<file path="config.mk">
export PLATFORM = ihp-sg13g2
export DESIGN_NAME = instr_sequencer
export DESIGN_NICKNAME = d
export VERILOG_FILES = /design/src/rtl/instr_sequencer.sv
export SDC_FILE = /design/constraint.sdc
export NUM_CORES = 1
export LEC_CHECK = 0
export ABC_AREA = 1
export BUFFER_PORTS_ARGS = -buffer_cell sg13g2_buf_2
export CORE_UTILIZATION = 50
export CTS_BUF_LIST = sg13g2_buf_8
export CTS_CLUSTER_DIAMETER = 150
export DETAILED_ROUTE_END_ITERATION = 8
export PLACE_DENSITY = 0.79
export SKIP_CTS_REPAIR_TIMING = 1
export SLEW_MARGIN = 25
export SYNTH_ARGS = -nofsm -noshare
export SYNTH_HDL_FRONTEND = slang
export SYNTH_SLANG_ARGS = --single-unit
</file>
<file path="constraint.sdc">
create_clock -name clk -period 1.33 [get_ports clk]
set_input_delay 0.133 -clock clk [delete_from_list [all_inputs] [get_ports clk]]
set_output_delay 0.133 -clock clk [all_outputs]
set_load 0.005 [all_outputs]
</file>
<file path="src/rtl/instr_sequencer.sv">
`timescale 1ns/1ps
// -----------------------------------------------------------------------------
// instr_sequencer
//
// Feeds a processor's instruction input from a small loadable program store.
// Each instruction is held on `instr` for as many clocks as its opcode needs:
// LOAD (0000) is held LOAD_CYCLES clocks, ADD (0101) and XOR (0111) are held
// ALU_CYCLES clocks, and every other opcode is held one clock. The sequencer
// also supports a programmable length, loop mode and a stall input.
//
// Ports
//   clk        : single clock, rising edge
//   resetn     : asynchronous active-low reset
//   prog_we    : program store write strobe (accepted in IDLE only)
//   prog_addr  : program store write address
//   prog_data  : program store write data
//   prog_len   : instructions to run (0 or >DEPTH means DEPTH), sampled on start
//   start      : begin a run at address 0 (accepted in IDLE only)
//   loop_en    : wrap to address 0 at the end of the program instead of finishing
//   stall      : freeze issue state while high
//   instr      : registered instruction to the processor
//   pc         : address of the instruction currently on instr
//   step       : hold-cycle index within the current instruction
//   busy       : high while issuing
//   done       : one-cycle pulse when a run completes
// -----------------------------------------------------------------------------
module instr_sequencer #(
    parameter int              IW          = 16,
    parameter int              DEPTH       = 16,
    parameter int              AW          = $clog2(DEPTH),
    parameter int              LOAD_CYCLES = 2,
    parameter int              ALU_CYCLES  = 3,
    parameter logic [IW-1:0]   NOP_INSTR   = 16'b1111000000000000
) (
    input  logic          clk,
    input  logic          resetn,
    input  logic          prog_we,
    input  logic [AW-1:0] prog_addr,
    input  logic [IW-1:0] prog_data,
    input  logic [AW:0]   prog_len,
    input  logic          start,
    input  logic          loop_en,
    input  logic          stall,
    output logic [IW-1:0] instr,
    output logic [AW-1:0] pc,
    output logic [1:0]    step,
    output logic          busy,
    output logic          done
);

    // The step counter is two bits wide, so hold counts are limited to 1..4.
    if (LOAD_CYCLES < 1 || LOAD_CYCLES > 4) begin : g_bad_load
        $error("instr_sequencer: LOAD_CYCLES must be in 1..4");
    end
    if (ALU_CYCLES < 1 || ALU_CYCLES > 4) begin : g_bad_alu
        $error("instr_sequencer: ALU_CYCLES must be in 1..4");
    end
    if (DEPTH < 2) begin : g_bad_depth
        $error("instr_sequencer: DEPTH must be at least 2");
    end

    localparam logic [AW:0] DEPTH_LEN = (AW+1)'(DEPTH);
    localparam logic [1:0]  LOAD_LAST = 2'(LOAD_CYCLES - 1);
    localparam logic [1:0]  ALU_LAST  = 2'(ALU_CYCLES - 1);

    typedef enum logic [1:0] {
        S_IDLE  = 2'd0,
        S_ISSUE = 2'd1,
        S_DONE  = 2'd2
    } state_t;

    state_t          state_q, state_d;
    logic [AW-1:0]   pc_q, pc_d;
    logic [1:0]      step_q, step_d;
    logic [IW-1:0]   instr_q, instr_d;
    logic [AW:0]     len_q, len_d;

    // Program store: intentionally not reset so a program survives resetn.
    logic [IW-1:0]   mem_q [DEPTH];

    logic [3:0]      opcode;
    logic [1:0]      last_step;
    logic [AW:0]     len_sel;
    logic [IW-1:0]   mem0_next;
    logic [AW-1:0]   pc_inc;
    logic            pc_last;

    always_comb begin
        opcode = instr_q[IW-1 -: 4];
        case (opcode)
            4'b0000:          last_step = LOAD_LAST;
            4'b0101, 4'b0111: last_step = ALU_LAST;
            default:          last_step = 2'd0;
        endcase
    end

    assign len_sel   = (prog_len == '0 || prog_len > DEPTH_LEN) ? DEPTH_LEN : prog_len;
    // A write to address 0 on the start edge must be visible in the first instr.
    assign mem0_next = (prog_we && prog_addr == '0) ? prog_data : mem_q[0];
    assign pc_inc    = pc_q + 1'b1;
    assign pc_last   = ({1'b0, pc_q} == (len_q - 1'b1));

    always_ff @(posedge clk) begin
        if (prog_we && state_q == S_IDLE) begin
            mem_q[prog_addr] <= prog_data;
        end
    end

    always_ff @(posedge clk or negedge resetn) begin
        if (!resetn) begin
            state_q <= S_IDLE;
            pc_q    <= '0;
            step_q  <= '0;
            instr_q <= NOP_INSTR;
            len_q   <= DEPTH_LEN;
        end else begin
            state_q <= state_d;
            pc_q    <= pc_d;
            step_q  <= step_d;
            instr_q <= instr_d;
            len_q   <= len_d;
        end
    end

    always_comb begin
        state_d = state_q;
        pc_d    = pc_q;
        step_d  = step_q;
        instr_d = instr_q;
        len_d   = len_q;
        case (state_q)
            S_IDLE: begin
                if (start) begin
                    state_d = S_ISSUE;
                    pc_d    = '0;
                    step_d  = '0;
                    instr_d = mem0_next;
                    len_d   = len_sel;
                end
            end
            S_ISSUE: begin
                if (!stall) begin
                    if (step_q != last_step) begin
                        step_d = step_q + 2'd1;
                    end else if (!pc_last) begin
                        pc_d    = pc_inc;
                        step_d  = '0;
                        instr_d = mem_q[pc_inc];
                    end else if (loop_en) begin
                        pc_d    = '0;
                        step_d  = '0;
                        instr_d = mem_q[0];
                    end else begin
                        state_d = S_DONE;
                        pc_d    = '0;
                        step_d  = '0;
                        instr_d = NOP_INSTR;
                    end
                end
            end
            S_DONE: begin
                state_d = S_IDLE;
            end
            default: begin
                state_d = S_IDLE;
                pc_d    = '0;
                step_d  = '0;
                instr_d = NOP_INSTR;
            end
        endcase
    end

    assign instr = instr_q;
    assign pc    = pc_q;
    assign step  = step_q;
    assign busy  = (state_q == S_ISSUE);
    assign done  = (state_q == S_DONE);

endmodule

</file>
<file path="ihp-sg13g2_excerpts/config.mk">
# Some lines of ihp-sg13g2/config.mk
# A value set with ?= is a default, which the design's own settings replace.
export DONT_USE_CELLS += \
sg13g2_lgcp_1 \
sg13g2_sighold \
sg13g2_slgcp_1 \
sg13g2_dfrbp_2
export CORE_MARGIN ?= 17.5
export PLACE_DENSITY ?= 0.65
export MIN_ROUTING_LAYER    ?= Metal2
export MAX_ROUTING_LAYER    ?= Metal5
</file>
<file path="ihp-sg13g2_excerpts/tech.lef">
# Some lines of ihp-sg13g2/lef/sg13g2_tech.lef
LAYER Metal1
  TYPE ROUTING ;
  DIRECTION HORIZONTAL ;
  PITCH 0.42 ;
  WIDTH 0.16 ;
END Metal1
LAYER Metal2
  TYPE ROUTING ;
  DIRECTION VERTICAL ;
  PITCH 0.48 ;
  WIDTH 0.20 ;
END Metal2
LAYER Metal3
  TYPE ROUTING ;
  DIRECTION HORIZONTAL ;
  PITCH 0.42 ;
  WIDTH 0.20 ;
END Metal3
LAYER Metal4
  TYPE ROUTING ;
  DIRECTION VERTICAL ;
  PITCH 0.48 ;
  WIDTH 0.20 ;
END Metal4
LAYER Metal5
  TYPE ROUTING ;
  DIRECTION HORIZONTAL ;
  PITCH 0.42 ;
  WIDTH 0.20 ;
END Metal5
# Some lines of ihp-sg13g2/lef/sg13g2_stdcell.lef
SITE CoreSite
  CLASS CORE ;
  SIZE 0.48 BY 3.78 ;
END CoreSite
</file>
<file path="ihp-sg13g2_excerpts/setRC.tcl">
# Some lines of ihp-sg13g2/setRC.tcl
# kohm/um and pF/um, for estimates until the routed wires are extracted.
set_layer_rc -layer Metal2 -resistance 2.53519E-03 -capacitance 1.69121E-04
set_layer_rc -layer Metal3 -resistance 1.54329E-03 -capacitance 1.82832E-04
set_layer_rc -layer Metal4 -resistance 6.31424E-04 -capacitance 1.66454E-04
set_layer_rc -layer Metal5 -resistance 6.84051E-04 -capacitance 8.57431E-05
set_wire_rc -signal -resistance 2.07259E-03 -capacitance 1.73072E-04
set_wire_rc -clock -resistance 2.48603E-03 -capacitance 1.44812E-04
</file>
<file path="ihp-sg13g2_excerpts/cells.lib">
/* Parts of the Liberty data used for synthesis and timing (excerpt, values as in the source). It
   holds, for a selection of cell families, the type with the most instances after synthesis of the
   first run. Some cells of the worst setup path after layout of the first run are included. Some of
   that path's arcs have their delay table, in full. Other cells, attributes and tables are omitted.
   */
/* ihp-sg13g2/lib/sg13g2_stdcell_typ_1p20V_25C.lib */
library (sg13g2_stdcell_typ_1p20V_25C) {
  delay_model : table_lookup;
  capacitive_load_unit (1,pf);
  leakage_power_unit : "1pW";
  time_unit : "1ns";
  voltage_unit : "1V";
  input_threshold_pct_fall : 50;
  input_threshold_pct_rise : 50;
  nom_temperature : 25;
  nom_voltage : 1.2;
  output_threshold_pct_fall : 50;
  output_threshold_pct_rise : 50;
  slew_lower_threshold_pct_fall : 20;
  slew_lower_threshold_pct_rise : 20;
  slew_upper_threshold_pct_fall : 80;
  slew_upper_threshold_pct_rise : 80;
  operating_conditions (sg13g2_stdcell_typ_1p20V_25C) {
    process : 1;
    temperature : 25;
    voltage : 1.2;
  }
  lu_table_template (TIMING_DELAY_7x7ds1) {
    variable_1 : input_net_transition;
    variable_2 : total_output_net_capacitance;
  }
  cell (sg13g2_buf_4) {
    area : 14.5152;
    pin (X) {
      direction : "output";
      function : "A";
      timing () {
        related_pin : "A";
        timing_sense : positive_unate;
        timing_type : combinational;
        cell_rise (TIMING_DELAY_7x7ds1) {
          index_1 ("0.0186, 0.0966, 0.174, 0.3294, 0.6408, 1.263, 2.5074");
          index_2 ("0.001, 0.0936, 0.156, 0.2592, 0.432, 0.72, 1.2");
          values ( \
            "0.0708627, 0.146472, 0.190494, 0.262318, 0.382614, 0.582578, 0.915767", \
            "0.112562, 0.189354, 0.233147, 0.305124, 0.425221, 0.625319, 0.958699", \
            "0.142069, 0.221334, 0.264958, 0.336668, 0.456993, 0.657009, 0.989728", \
            "0.186016, 0.270647, 0.313167, 0.384914, 0.504516, 0.704125, 1.03711", \
            "0.250398, 0.343617, 0.387176, 0.458528, 0.576566, 0.774763, 1.10751", \
            "0.343592, 0.452729, 0.497676, 0.567669, 0.685707, 0.882699, 1.21466", \
            "0.476174, 0.609273, 0.659483, 0.731131, 0.84833, 1.04444, 1.3752" \
          );
        }
      }
    }
    pin (A) {
      direction : "input";
      capacitance : 0.00370215;
    }
  }
  cell (sg13g2_dfrbpq_1) {
    area : 48.9888;
    cell_leakage_power : 510.516;
    pin (Q) {
      direction : "output";
      function : "IQ";
    }
    pin (CLK) {
      direction : "input";
      capacitance : 0.00276968;
    }
    pin (D) {
      direction : "input";
      capacitance : 0.00141962;
    }
    pin (RESET_B) {
      direction : "input";
      capacitance : 0.00508666;
    }
    ff (IQ,IQN) {
      clear : "RESET_B'";
      clocked_on : "CLK";
      next_state : "D";
    }
  }
  cell (sg13g2_nand2_1) {
    area : 7.2576;
    cell_leakage_power : 81.2456;
    pin (Y) {
      direction : "output";
      function : "!(A*B)";
    }
    pin (A) {
      direction : "input";
      capacitance : 0.00288593;
    }
    pin (B) {
      direction : "input";
      capacitance : 0.00297812;
    }
  }
  cell (sg13g2_nand3_1) {
    area : 9.072;
    pin (Y) {
      direction : "output";
      function : "!(A*B*C)";
      timing () {
        related_pin : "A";
        timing_sense : negative_unate;
        timing_type : combinational;
        cell_fall (TIMING_DELAY_7x7ds1) {
          index_1 ("0.0186, 0.0966, 0.174, 0.3294, 0.6408, 1.263, 2.5074");
          index_2 ("0.001, 0.0234, 0.039, 0.0648, 0.108, 0.18, 0.3");
          values ( \
            "0.0439296, 0.180243, 0.273306, 0.426913, 0.684112, 1.11264, 1.82685", \
            "0.0694206, 0.217081, 0.310674, 0.464647, 0.722055, 1.15111, 1.86538", \
            "0.0856332, 0.252329, 0.347774, 0.502035, 0.759518, 1.18809, 1.90242", \
            "0.108146, 0.311207, 0.416124, 0.575859, 0.834069, 1.2623, 1.97746", \
            "0.140848, 0.401689, 0.527262, 0.708536, 0.98259, 1.41476, 2.12781", \
            "0.187646, 0.531913, 0.692326, 0.915855, 1.23504, 1.70455, 2.43509", \
            "0.254861, 0.712685, 0.926169, 1.21319, 1.61689, 2.17871, 2.99382" \
          );
        }
      }
    }
    pin (A) {
      direction : "input";
      capacitance : 0.00287977;
    }
    pin (B) {
      direction : "input";
      capacitance : 0.00300949;
    }
    pin (C) {
      direction : "input";
      capacitance : 0.00297917;
    }
  }
  cell (sg13g2_nor2_1) {
    area : 7.2576;
    pin (Y) {
      direction : "output";
      function : "!(A+B)";
      timing () {
        related_pin : "A";
        timing_sense : negative_unate;
        timing_type : combinational;
        cell_fall (TIMING_DELAY_7x7ds1) {
          index_1 ("0.0186, 0.0966, 0.174, 0.3294, 0.6408, 1.263, 2.5074");
          index_2 ("0.001, 0.0234, 0.039, 0.0648, 0.108, 0.18, 0.3");
          values ( \
            "0.025147, 0.0766595, 0.111257, 0.168277, 0.263659, 0.422567, 0.687349", \
            "0.0514367, 0.123247, 0.160424, 0.218452, 0.313842, 0.472716, 0.7375", \
            "0.0665129, 0.158645, 0.202051, 0.265063, 0.362905, 0.521918, 0.786488", \
            "0.0866908, 0.21205, 0.267323, 0.343777, 0.45335, 0.618683, 0.883989", \
            "0.113926, 0.290583, 0.365769, 0.466, 0.602317, 0.793894, 1.07699", \
            "0.148626, 0.400171, 0.507214, 0.64446, 0.829718, 1.07396, 1.41199", \
            "0.191444, 0.541828, 0.697173, 0.897456, 1.15292, 1.49153, 1.93182" \
          );
        }
      }
    }
    pin (A) {
      direction : "input";
      capacitance : 0.00304068;
    }
    pin (B) {
      direction : "input";
      capacitance : 0.00291906;
    }
  }
  cell (sg13g2_o21ai_1) {
    area : 9.072;
    cell_leakage_power : 126.64;
    pin (Y) {
      direction : "output";
      function : "!((A1+A2)*B1)";
    }
    pin (A1) {
      direction : "input";
      capacitance : 0.00337155;
    }
    pin (A2) {
      direction : "input";
      capacitance : 0.0033406;
    }
    pin (B1) {
      direction : "input";
      capacitance : 0.00320963;
    }
  }
}
</file>
# --- Word-level counts from Yosys, hierarchy flattened ---
# Memory sizes are Yosys's and may differ from the RTL's.
# Cells that the tools add are included.
# W data, S select, Z words.
classes:
  n_addsub: 3
  mul: 0
  div_mod_pow: 0
  magnitude_cmp: 1
  eq_ne: 11
  shifts: 0
  muxes: 26
  n_bitwise: 1
  reduce_logical: 12
op_table:
  columns: ["cell", "count"]
  rows:
  - ["$mux W16", 6]
  - ["$pmux W16 S3", 1]
  - ["$mux W2", 8]
  - ["$mux W4", 4]
  - ["$pmux W4 S3", 1]
  - ["$eq A4 B3 Y1 const B", 2]
  - ["$logic_not A4 Y1", 2]
  - ["$ne A2 B2 Y1 const B", 4]
  - ["$pmux W2 S2", 2]
  - ["$pmux W2 S3", 1]
  - ["$eq A4 B5 Y1", 1]
  - ["$gt A5 B5 Y1 const B", 1]
  - ["$logic_not A5 Y1", 1]
  - ["$mux W5", 1]
  - ["$reduce_and A5 Y1", 1]
  - ["$sub A5 B1 Y5 const B", 1]
  - ["$add A4 B1 Y4 const B", 1]
  - ["$reduce_and A4 Y1", 1]
  - ["$reduce_and A3 Y1", 1]
  - ["$add A2 B1 Y2 const B", 1]
  - ["$eq A2 B1 Y1 const B", 1]
  - ["$eq A2 B2 Y1 const B", 1]
  - ["$logic_and A1 B1 Y1", 2]
  - ["$logic_not A2 Y1", 1]
  - ["7 further kinds", 8]
word_totals:
  ff_bits: 29
  latch_bits: 0
  mem_bits_rw: 256
  romBits: 0
  inputBits: 31
  wordCells: 60
  n_memories: 1
mem_list:
  columns: ["name", "words", "width", "read_ports", "rd_ports_with_merged_regs", "write_ports", "line", "text"]
  rows:
  - ["mem_q", 16, 16, 2, 0, 1, "79", "logic [IW-1:0] mem_q [DEPTH];"]

# --- Depth between registers and ports, before layout ---
# Gate-level depths: netlist of the first run.
logic_depth:
  word_depth: 7
  mapped_depth: 14
  ltp_nobuf: 12

# --- Worst setup path before layout of the first run ---
# OpenSTA, ideal clock, no wires.
synth_timing:
  path_type: "reg-to-reg"
  start: "register pc_q[1], in the netlist pc[1]"
  end: "register instr_q[3], in the netlist instr[3]"
  t_arrival_ps: 1136
  required_ps: 1210
  setup_slack_ps: 73
  path_stages_with_launch: 10
  path_buffers: 3
  period_less_slack_ps: 1257
  path_cell_list: "dfrbpq_1 buf_8 buf_16 nand3_1 xnor2_1 buf_8 nand3_1 nand3_1 nand2_2 a21oi_2"
synth_via:
  elab_chain_len: 6
  elab_cells_between_ends: 7
  cone_classes: "add/sub: 1; eq/ne: 1; mux: 4; memory: 1"
synth_lines:
  columns: ["item", "line", "text"]
  rows:
  - ["start: declaration", "73", "logic [AW-1:0] pc_q, pc_d;"]
  - ["start signal: assignment", "118", "pc_q <= pc_d;"]
  - ["$add A4 B1 Y4", "100", "assign pc_inc = pc_q + 1'b1;"]
  - ["$mem_v2 Z16 W16", null, null]
  - ["$mux W16 (*)", "145", "end else if (!pc_last) begin"]
  - ["$mux W16 (*)", "143", "if (step_q != last_step) begin"]
  - ["$mux W16 (*)", "142", "if (!stall) begin"]
  - ["$pmux W16 S3 (*)", "131", "case (state_q)"]
  - ["end signal: assignment", "120", "instr_q <= instr_d;"]
  - ["end: declaration", "75", "logic [IW-1:0] instr_q, instr_d;"]
# Mark *: on every way between the ends. The rest lies on a longest branch, timed or not. The select of a mux whose other input is x is not followed.
# A chain may end at the register's enable or synchronous reset.

# --- Worst setup path after layout of the first run ---
layout_timing:
  start: "register pc_q[1], in the netlist pc[1]"
  end: "register instr_q[12], in the netlist instr[12]"
# Same word-level chain as after synthesis.

# --- Use of the excerpt's cells after synthesis of the first run ---
synth_cells_by_type:
  columns: ["lib_cell", "count", "total_area_um2"]
  rows:
  - ["nand2_1", 656, 4761.0]
  - ["dfrbpq_1", 285, 13961.8]
  - ["o21ai_1", 277, 2512.9]
  - ["nand3_1", 141, 1279.2]
  - ["nor2_1", 96, 696.7]
  - ["buf_4", 5, 72.6]
  - ["other types (23)", 301, 2697.3]
  - ["total", 1761, 25981.5]

# --- Cell delays on the worst setup path of the routed design of the first run ---
# Loads are pin plus wire capacitance. Wire resistance can move a delay away from a plain table lookup.
layout_launch:
  path_type: "reg-to-reg"
  launch_clock_arrival_ns: 0.2847
layout_path_arcs:
  columns: ["lib_cell", "pins", "edge_in_out", "input_wire_delay_ns", "in_slew_ns", "fanout", "output_load_pF", "arc_delay_ns"]
  rows:
  - ["dfrbpq_2", "CLK -> Q", "rise -> rise", 0.0000, 0.0345, 4, 0.0266, 0.2152]
  - ["buf_8", "A -> X", "rise -> rise", 0.0002, 0.0654, 8, 0.0446, 0.0956]
  - ["inv_4", "A -> Y", "rise -> fall", 0.0004, 0.0360, 3, 0.0147, 0.0290]
  - ["nor2_2", "A -> Y", "fall -> rise", 0.0001, 0.0197, 3, 0.0350, 0.1399]
  - ["buf_8", "A -> X", "rise -> rise", 0.0006, 0.1576, 7, 0.0886, 0.1478]
  - ["buf_4", "A -> X", "rise -> rise", 0.0005, 0.0596, 4, 0.0248, 0.1122]
  - ["nand2_1", "A -> Y", "rise -> fall", 0.0004, 0.0417, 1, 0.0076, 0.0663]
  - ["nand2_1", "B -> Y", "fall -> rise", 0.0001, 0.0568, 1, 0.0042, 0.0493]
  - ["nor2_1", "A -> Y", "rise -> fall", 0.0000, 0.0370, 1, 0.0047, 0.0407]
  - ["nand2_1", "A -> Y", "fall -> rise", 0.0000, 0.0357, 1, 0.0055, 0.0412]
  - ["nand3_1", "A -> Y", "rise -> fall", 0.0001, 0.0440, 1, 0.0057, 0.0816]
  - ["nand3_1", "A -> Y", "fall -> rise", 0.0001, 0.0751, 1, 0.0093, 0.0714]
  - ["nand2_1", "A -> Y", "rise -> fall", 0.0002, 0.0703, 1, 0.0036, 0.0576]
  - ["nand2_1", "A -> Y", "fall -> rise", 0.0000, 0.0414, 1, 0.0083, 0.0518]
  - ["nand2_1", "A -> Y", "rise -> fall", 0.0001, 0.0470, 1, 0.0035, 0.0498]
layout_capture:
  t_arrival_ns: 1.5369
  required_ns: 1.5045
  setup_slack_ns: -0.0324

==> qor.txt, run 1 <==
DRT Wirelength = 58.17 mm
RSZ-0062 raised after global routing = true
CTS tree = done
R2R cell count = 14
global-route wire length before repair = 89.20 mm
max cap viols = 0
Final setup viols = 8
peak supply drop = 25.57 mV
wire length per cell = 25.77 um
vias per cell = 5.869
Max clock buf depth = 3
gpl congestion = 0.4727
maximum number of pins on one net before global-route repair = 9
Die H = 263.0 um
Slew Limit Fails = 0
Worst Setup EP = instr[12]$_DFFE_PN1P_
Top FF cell, synth = dfrbpq_1
top-count cell post-synth = nand2_1
Taps Inserted = 0
reg2reg end = instr[12]$_DFFE_PN1P_
diode count = 0
Worst EP arrival = 1.54 ns
Layout Skew = 0.008493 ns
Synth Warn # = 1
Setup WS pre-CTS = -0.09989 ns
syn avg cell area = 14.75 um2
placed insts = 2202
fin crit period = 1.362 ns
Die ar. = 0.06915 mm2
Max Clk Rate = 734.0 MHz
TritonCTS Sinks = 285
via count = 13250
post-route DRC violation count = 0
Yosys top cell by area = dfrbpq_1
CTS root buffer = buf_8
DR pass1 iterations = 5
Antenna Violating Nets Remaining = 0
fin crit share = 1.024
Worst Setup SP = pc[1]$_DFFE_PN0P_
kind of critical path = flop to flop
fill cell total of the finished layout = 2630
fin worst setup slack = -0.03237 ns
Seq. cell area = 0.01397 mm2
Layout area overhead = 20.83%
Max transition margin = 0.8990
die width = 263.0 um
worst hold slack = 0.03532 ns
static leakage = 1392 nW
Yosys reg bits = 285
R2R Setup Slk = -0.03 ns
initial antenna violation count = 0
I/O Buffers = 54
H-tree depth = 3
Critical Path End Type = flop
Initial Utilization = 0.5121
vias in the first global route = 12840
Worst-Margin Slew = 0.2532 ns
Final Cell Area = 0.03139 mm2
core box area = 0.05074 mm2
CP Max Fanout = 8
Multi-input gate area = 0.01058 mm2
worst hold path class = input pin to flop
nets = 2285
startpoint types = flop
max-fanout violation count = 0
global-route congestion overflow total = 0
I/O pins = 55
top post-synthesis cells by count = nand2_1 (656), dfrbpq_1 (285), o21ai_1 (277)
final hold vios = 0
share of layout cells above drive strength 1 = 0.1325
CTS clock-pin slew for the worst setup and hold paths = 0.03 ns
sequential area share after synthesis = 0.5374
row count = 59
Worst-Skew Late Latency = 0.29 ns
Synth top area share = 0.5374
violated checks = negative setup slack
Cell variety after synth = 29
DRT iter0 DRCs = 797
Critical Path RT = 1.50 ns
Mapped Cells = 1761
total CTS buffers = 45
pwr/cell area = 1118 mW/mm2
cell area after synthesis = 0.02598 mm2
Total GRT Usage = 0.1086
dpl cell area = 0.02978 mm2
FF-to-FF Start = pc[1]$_DFFE_PN0P_
Synth area leaders = dfrbpq_1 (54%), nand2_1 (18%), o21ai_1 (9.7%), nand3_1 (4.9%), nor2_1 (2.7%)
HPWL Detailed = 45.27 mm
status = finished, violations left
Finished Layout Cells = 2257
## state kept, by name, summed over array words and instances, names as in the netlist
name and count:
instr 16, len_q 5, step 2, mem_q 256, state_q 2, pc 4
## per-stage QoR
step	total power, mW	setup TNS [ns]	util
2_1_floorplan	25.04	0	-
3_3_place_gp	28.86	-0.1337	0.5869
3_5_place_dp	29.35	-0.8991	0.5869
4_1_cts	34.29	-1.155	0.6102
5_1_grt	36.81	-1.469	0.6187
6_report	35.11	-0.1136	0.6187
## area by class of cell
class / count / share of cell area
Clock buffer: 50 / 0.03757
Tie cell: 256 / 0.05918
Inverter: 61 / 0.01121
Multi-Input combinational cell: 1280 / 0.3370
Timing Repair Buffer: 325 / 0.1101
Sequential cell: 285 / 0.4450
## cell usage in the layout, fill, tap and decap left out, types with 6 or more instances in the layout
| master | instances |
|---|---|
| nand2_1 | 629 |
| buf_1 | 157 |
| o21ai_1 | 277 |
| tiehi | 256 |
| a22oi_1 | 19 |
| nor3_1 | 6 |
| nor2_1 | 81 |
| inv_1 | 54 |
| nor2_2 | 21 |
| nand2_2 | 35 |
| a21oi_1 | 18 |
| buf_8 | 84 |
| buf_4 | 35 |
| nor2b_1 | 26 |
| a21oi_2 | 9 |
| dfrbpq_1 | 281 |
| buf_2 | 96 |
| nand3_1 | 141 |
## layer usage
| metal | vias to the layer above | track usage | routed length (um) |
|---|---|---|---|
| Metal3 | 488 | 0.1746 | 26000 |
| Metal1 | 6672 | - | - |
| Metal5 | - | 0 | 0 |
| Metal2 | 6087 | 0.2640 | 28900 |
| Metal4 | 0 | 0.004859 | 3273 |
## worst min path at each step
stage	endpoint	slack, ns	depth (start not counted)	from
detailed placement	mem_q[4][6]$_DFFE_PP_	0.28	2	mem_q[4][6]$_DFFE_PP_
finish	len_q[3]$_DFFE_PN0P_	0.04	3	prog_len[3]
global placement	mem_q[2][1]$_DFFE_PP_	0.28	2	mem_q[2][1]$_DFFE_PP_
global route	len_q[3]$_DFFE_PN0P_	0.01	3	prog_len[3]
CTS	len_q[3]$_DFFE_PN0P_	0.01	3	prog_len[3]
floorplan	instr[0]$_DFFE_PN0P_	0.23	0	resetn
## where the power goes
group | internal (mW) | switching, mW
registers | 17.4 | 1.72
logic | 4.72 | 6.32
clock network | 2.77 | 2.19
total | 24.9 | 10.2
## cells by family (layout without fill, tap and decap cells)
family	Yosys count	count (layout)	share of synthesized area
other	1	256	0.0002793
XOR/XNOR	7	7	0.003911
AO/OA/AOI/OAI	324	324	0.1158
buffers and inverters	195	436	0.06222
flip-flops	285	285	0.5374
AND/OR/NAND/NOR	949	949	0.2804
## critical path, stage by stage (launching register included)
cell,delay [ns]
dfrbpq_2,0.22
buf_8,0.10
inv_4,0.03
nor2_2,0.14
buf_8,0.15
buf_4,0.11
nand2_1,0.07
nand2_1,0.05
nor2_1,0.04
nand2_1,0.04
nand3_1,0.08
nand3_1,0.07
nand2_1,0.06
nand2_1,0.05
nand2_1,0.05
Power figures use the tool's default switching activity.
==> run 2: changes to the inputs <==
- PLACE_DENSITY: 0.79 -> not set
- PLACE_DENSITY_LB_ADDON: not set -> 0.08
==> run 2 against run 1 <==
The run still ends with negative setup slack unresolved. Setup slack got worse by 0.11 ns. Critical endpoint is now instr[1]$_DFFE_PN0P_. Clock power grew 0.8%. Sequential cell count did not move.
==> qor.txt, run 2 (synthesis gave the netlist of run 1 again) <==
status = finished, violations left
violated checks = negative setup slack
Initial Utilization = 0.5121
peak supply drop = 42.87 mV
busiest grt layer = Metal2
fin worst setup slack = -0.1388 ns
Seq. cell area = 0.01397 mm2
H-tree depth = 3
Final Util = 0.6265
total CTS buffers = 45
Layout Skew = 0.006508 ns
max reg flops = 256
WHS Path Cells = 3
static leakage = 1350 nW
Setup WS pre-CTS = -0.1722 ns
I/O pins = 55
Critical Path End Type = flop
reg2reg end = instr[1]$_DFFE_PN0P_
diode count = 0
R2R Setup Slk = -0.14 ns
Taps Inserted = 0
via count = 12770
HPWL Detailed = 45.56 mm
initial antenna violation count = 0
max-fanout violation count = 0
CP Max Fanout = 7
die width = 263.0 um
Total GRT Usage = 0.1090
most frequent cells in the layout = nand2_1 (634), dfrbpq_1 (283), o21ai_1 (277)
Final setup viols = 18
dpl cell area = 0.02992 mm2
vias in the first global route = 12720
fin crit share = 1.104
core box area = 0.05074 mm2
Max transition margin = 0.8911
post-route DRC violation count = 0
Worst-Margin Slew = 0.2730 ns
worst hold path class = input pin to flop
max cap viols = 0
CTS root buffer = buf_8
Die H = 263.0 um
total power = 35.50 mW
Critical Path RT = 1.50 ns
Metal3 usage = 0.1925
commonest non-fill, non-tap cell in the layout = nand2_1
global-route wire length before repair = 87.87 mm
startpoint types = flop
RSZ-0062 raised after global routing = true
I/O Buffers = 54
fin crit period = 1.469 ns
final hold vios = 0
R2R cell count = 10
Metal4 Track Usage GR = 0.003551
vias per cell = 5.582
CTS tree = done
fill cell total of the finished layout = 2745
row count = 59
pwr/cell area = 1117 mW/mm2
Most flops, register = mem_q
share of layout cells above drive strength 1 = 0.1355
FF-to-FF Start = pc[0]$_DFFE_PN0P_
gpl congestion = 0.4525
Max Clk Rate = 680.8 MHz
DRT iter0 DRCs = 597
Final Cell Area = 0.03179 mm2
nets = 2315
Worst-Skew Late Latency = 0.29 ns
Die ar. = 0.06915 mm2
Worst EP arrival = 1.64 ns
worst hold slack = 0.02954 ns
Hold Crit Start = prog_len[1]
TritonCTS Sinks = 285
GR Util Metal2 = 0.2443
CTS clock-pin slew for the worst setup and hold paths = 0.04 ns
maximum number of pins on one net before global-route repair = 9
Antenna Violating Nets Remaining = 0
global-route congestion overflow total = 0
Max clock buf depth = 3
kind of critical path = flop to flop
Slew Limit Fails = 0
DRT Wirelength = 58.43 mm
Multi-input gate area = 0.01056 mm2
wire length per cell = 25.55 um
DR pass1 iterations = 5
Layout area overhead = 22.35%
Hold Crit Endpoint = len_q[1]$_DFFE_PN0P_
## run 2: worst max path at each step
stage	endpoint	slack, ns	cells past startpoint	start
after floorplan	instr[3]$_DFFE_PN0P_	0.07	9	pc[1]$_DFFE_PN0P_
after global placement	instr[5]$_DFFE_PN0P_	-0.15	11	pc[0]$_DFFE_PN0P_
after detailed placement	instr[13]$_DFFE_PN1P_	-0.17	13	pc[0]$_DFFE_PN0P_
after CTS	instr[13]$_DFFE_PN1P_	-0.18	13	pc[0]$_DFFE_PN0P_
after global routing	instr[5]$_DFFE_PN0P_	-0.17	14	pc[0]$_DFFE_PN0P_
final	instr[1]$_DFFE_PN0P_	-0.14	10	pc[0]$_DFFE_PN0P_
## run 2: cell type report
type | instances | area share
clock buffers | 50 | 0.03710
multi-input cells | 1280 | 0.3322
inverters | 61 | 0.01136
repair buffers | 355 | 0.1216
tie cells | 256 | 0.05845
flip-flops and latches | 285 | 0.4393
## run 2: routing by layer
layer,vias up,share of wire,routed length [um]
Metal1,6734,-,-
Metal3,267,0.49,28400
Metal2,5764,0.48,28240
Metal5,-,0.000068,4
Metal4,2,0.031,1786
## run 2: power breakdown
group	switching (mW)	total, mW	internal (mW)
Clock	2.23	5.00	2.77
Combinational	6.38	11.5	5.10
Sequential	1.64	19.0	17.4
Total	10.2	35.5	25.2
## run 2: worst max-delay path, cell delays in order (launching register included)
cell      delay, ns
dfrbpq_2       0.25
buf_8          0.10
nand3_1        0.08
buf_4          0.10
xnor2_1        0.16
buf_8          0.13
buf_16         0.07
nand3_1        0.16
nand3_1        0.14
nand2_1        0.08
a21oi_1        0.07
## run 2: through the flow
| stage | TNS, ns | std cells |
|---|---|---|
| final | -1.157 | 2287 |
| after global routing | -2.856 | 2287 |
| after CTS | -2.918 | 2262 |
| after detailed placement | -2.435 | 2212 |
| after global placement | -1.602 | 2212 |
| after floorplan | 0 | 2016 |
==> run 3: changes to the inputs <==
- PLACE_DENSITY: not set -> 0.72
- PLACE_DENSITY_LB_ADDON: 0.08 -> not set
==> run 3 against run 2 <==
The run still ends with negative setup slack unresolved. Register-to-register slack improved by 0.06 ns. Critical path depth rose by 1. First-iteration DRC count rose by 43%. Combinational power rose by 5%. Setup slack improved by 0.060 ns. Clock skew rose by 0.0025 ns. Non-clock buffer count rose by 2. Critical endpoint is now instr[13]$_DFFE_PN1P_.
==> qor.txt, run 3 (synthesis gave the netlist of run 1 again) <==
worst hold slack = 0.03408 ns
initial antenna violation count = 0
nets = 2317
Metal4 Track Usage GR = 0.004735
CTS root buffer = buf_8
pwr/cell area = 1127 mW/mm2
status = finished, violations left
peak supply drop = 42.26 mV
TritonCTS Sinks = 285
Multi-input gate area = 0.01067 mm2
HPWL Detailed = 45.20 mm
share of layout cells above drive strength 1 = 0.1477
fin worst setup slack = -0.07922 ns
Layout area overhead = 23.42%
Critical Path End Type = flop
row count = 59
H-tree depth = 3
Worst EP arrival = 1.58 ns
final hold vios = 0
critical path's largest stage delay = 0.26 ns
Max transition margin = 0.8814
die width = 263.0 um
slowest stage cell, crit path = dfrbpq_2
Die ar. = 0.06915 mm2
global-route congestion overflow total = 0
RSZ-0062 raised after global routing = true
diode count = 0
DRT iter0 DRCs = 853
wire length per cell = 25.91 um
core box area = 0.05074 mm2
Max clock buf depth = 3
Seq. cell area = 0.01397 mm2
Most flops, register = mem_q
maximum number of pins on one net before global-route repair = 9
GR Util Metal2 = 0.2572
fin crit period = 1.409 ns
violated checks = negative setup slack
total power = 36.13 mW
Die H = 263.0 um
Initial Utilization = 0.5121
fill cell total of the finished layout = 2605
CTS tree = done
vias per cell = 5.751
Worst-Skew Late Latency = 0.29 ns
most frequent cells in the layout = nand2_1 (626), dfrbpq_1 (280), o21ai_1 (277)
static leakage = 1360 nW
via count = 13160
kind of critical path = flop to flop
DR pass1 iterations = 5
max reg flops = 256
max cap viols = 0
CTS clock-pin slew for the worst setup and hold paths = 0.03 ns
commonest non-fill, non-tap cell in the layout = nand2_1
Metal3 usage = 0.1838
DRT Wirelength = 59.30 mm
global-route wire length before repair = 88.56 mm
busiest grt layer = Metal2
Total GRT Usage = 0.1097
vias in the first global route = 12810
crit-path cells = nand3_1, nand2_2, buf_2, buf_8, buf_1, nand2_2, nand3_1, nand3_1, nand2_1, nand2_2, nand2_1
startpoint types = flop
Worst-Margin Slew = 0.2974 ns
post-route DRC violation count = 0
fin crit share = 1.060
CP Max Fanout = 8
Final setup viols = 7
gpl congestion = 0.5272
max-fanout violation count = 0
Taps Inserted = 0
Antenna Violating Nets Remaining = 0
I/O Buffers = 54
Critical Path RT = 1.50 ns
Max Clk Rate = 709.6 MHz
Slew Limit Fails = 0
I/O pins = 55
total CTS buffers = 45
worst hold path class = input pin to flop
Layout Skew = 0.009005 ns
==> run 3: cell types whose count changed in the layout (fill, tap and decap cells not counted), sizes merged <==
| cell | delta |
|---|---|
| buf | +1 |
| dlygate4sd3 | +1 |
==> run 3: worst paths after layout <==
| check | from | end | slack (ns) | cells past startpoint |
|---|---|---|---|---|
| worst min-delay path | prog_data[15] | mem_q[0][15]$_DFFE_PP_ | 0.03 | 3 |
| worst max register to register | pc[0]$_DFFE_PN0P_ | instr[13]$_DFFE_PN1P_ | -0.08 | 11 |
| worst max-delay path | pc[0]$_DFFE_PN0P_ | instr[13]$_DFFE_PN1P_ | -0.08 | 11 |
| worst min register to register | mem_q[10][2]$_DFFE_PP_ | mem_q[10][2]$_DFFE_PP_ | 0.29 | 2 |
| max in group asynchronous | resetn | instr[7]$_DFFE_PN0P_ | 0.90 | 2 |
| min in group asynchronous | resetn | state_q[1]$_DFFE_PN0P_ | 0.06 | 1 |
==> run 3: stage by stage <==
stage	util	instances	cell area [um2]	worst slack, ns	setup TNS, ns
after floorplan	-	2016	27830	0.07320	0
after global placement	0.5865	2203	29760	-0.07961	-0.9323
final	0.6320	2289	32070	-0.07922	-0.2380
after detailed placement	0.5865	2203	29760	-0.1090	-1.394
after global routing	0.6320	2289	32070	-0.1396	-1.730
after CTS	0.6098	2253	30940	-0.1215	-1.613
==> run 3: area by class of cell <==
cell class | instances | area share
Tie cell | 256 | 0.05794
Inverter | 61 | 0.01143
Sequential cell | 285 | 0.4357
Clock buffer | 50 | 0.03678
Timing Repair Buffer | 357 | 0.1256
Multi-Input combinational cell | 1280 | 0.3326
==> run 3: per-layer routing <==
layer / vias to the layer above / routed length (um) / part of all wire
Metal3: 458 / 27230 / 0.46
Metal4: 5 / 3071 / 0.052
Metal2: 5964 / 28980 / 0.49
Metal5: - / 24 / 0.00040
Metal1: 6736 / - / -
==> run 3: where the power goes <==
part           switching (mW)  total (mW)  internal (mW)
Clock                    2.22        4.99           2.77
Combinational            6.71        12.1           5.38
Sequential               1.66        19.0           17.4
Total                    10.6        36.1           25.5
==> run 3: critical path, delay by kind of cell (launching register included) <==
| family | cells | cell delay, ns |
|---|---|---|
| buffers and inverters | 3 | 0.26 |
| DFF | 1 | 0.26 |
| and+or+nand+nor | 8 | 0.77 |
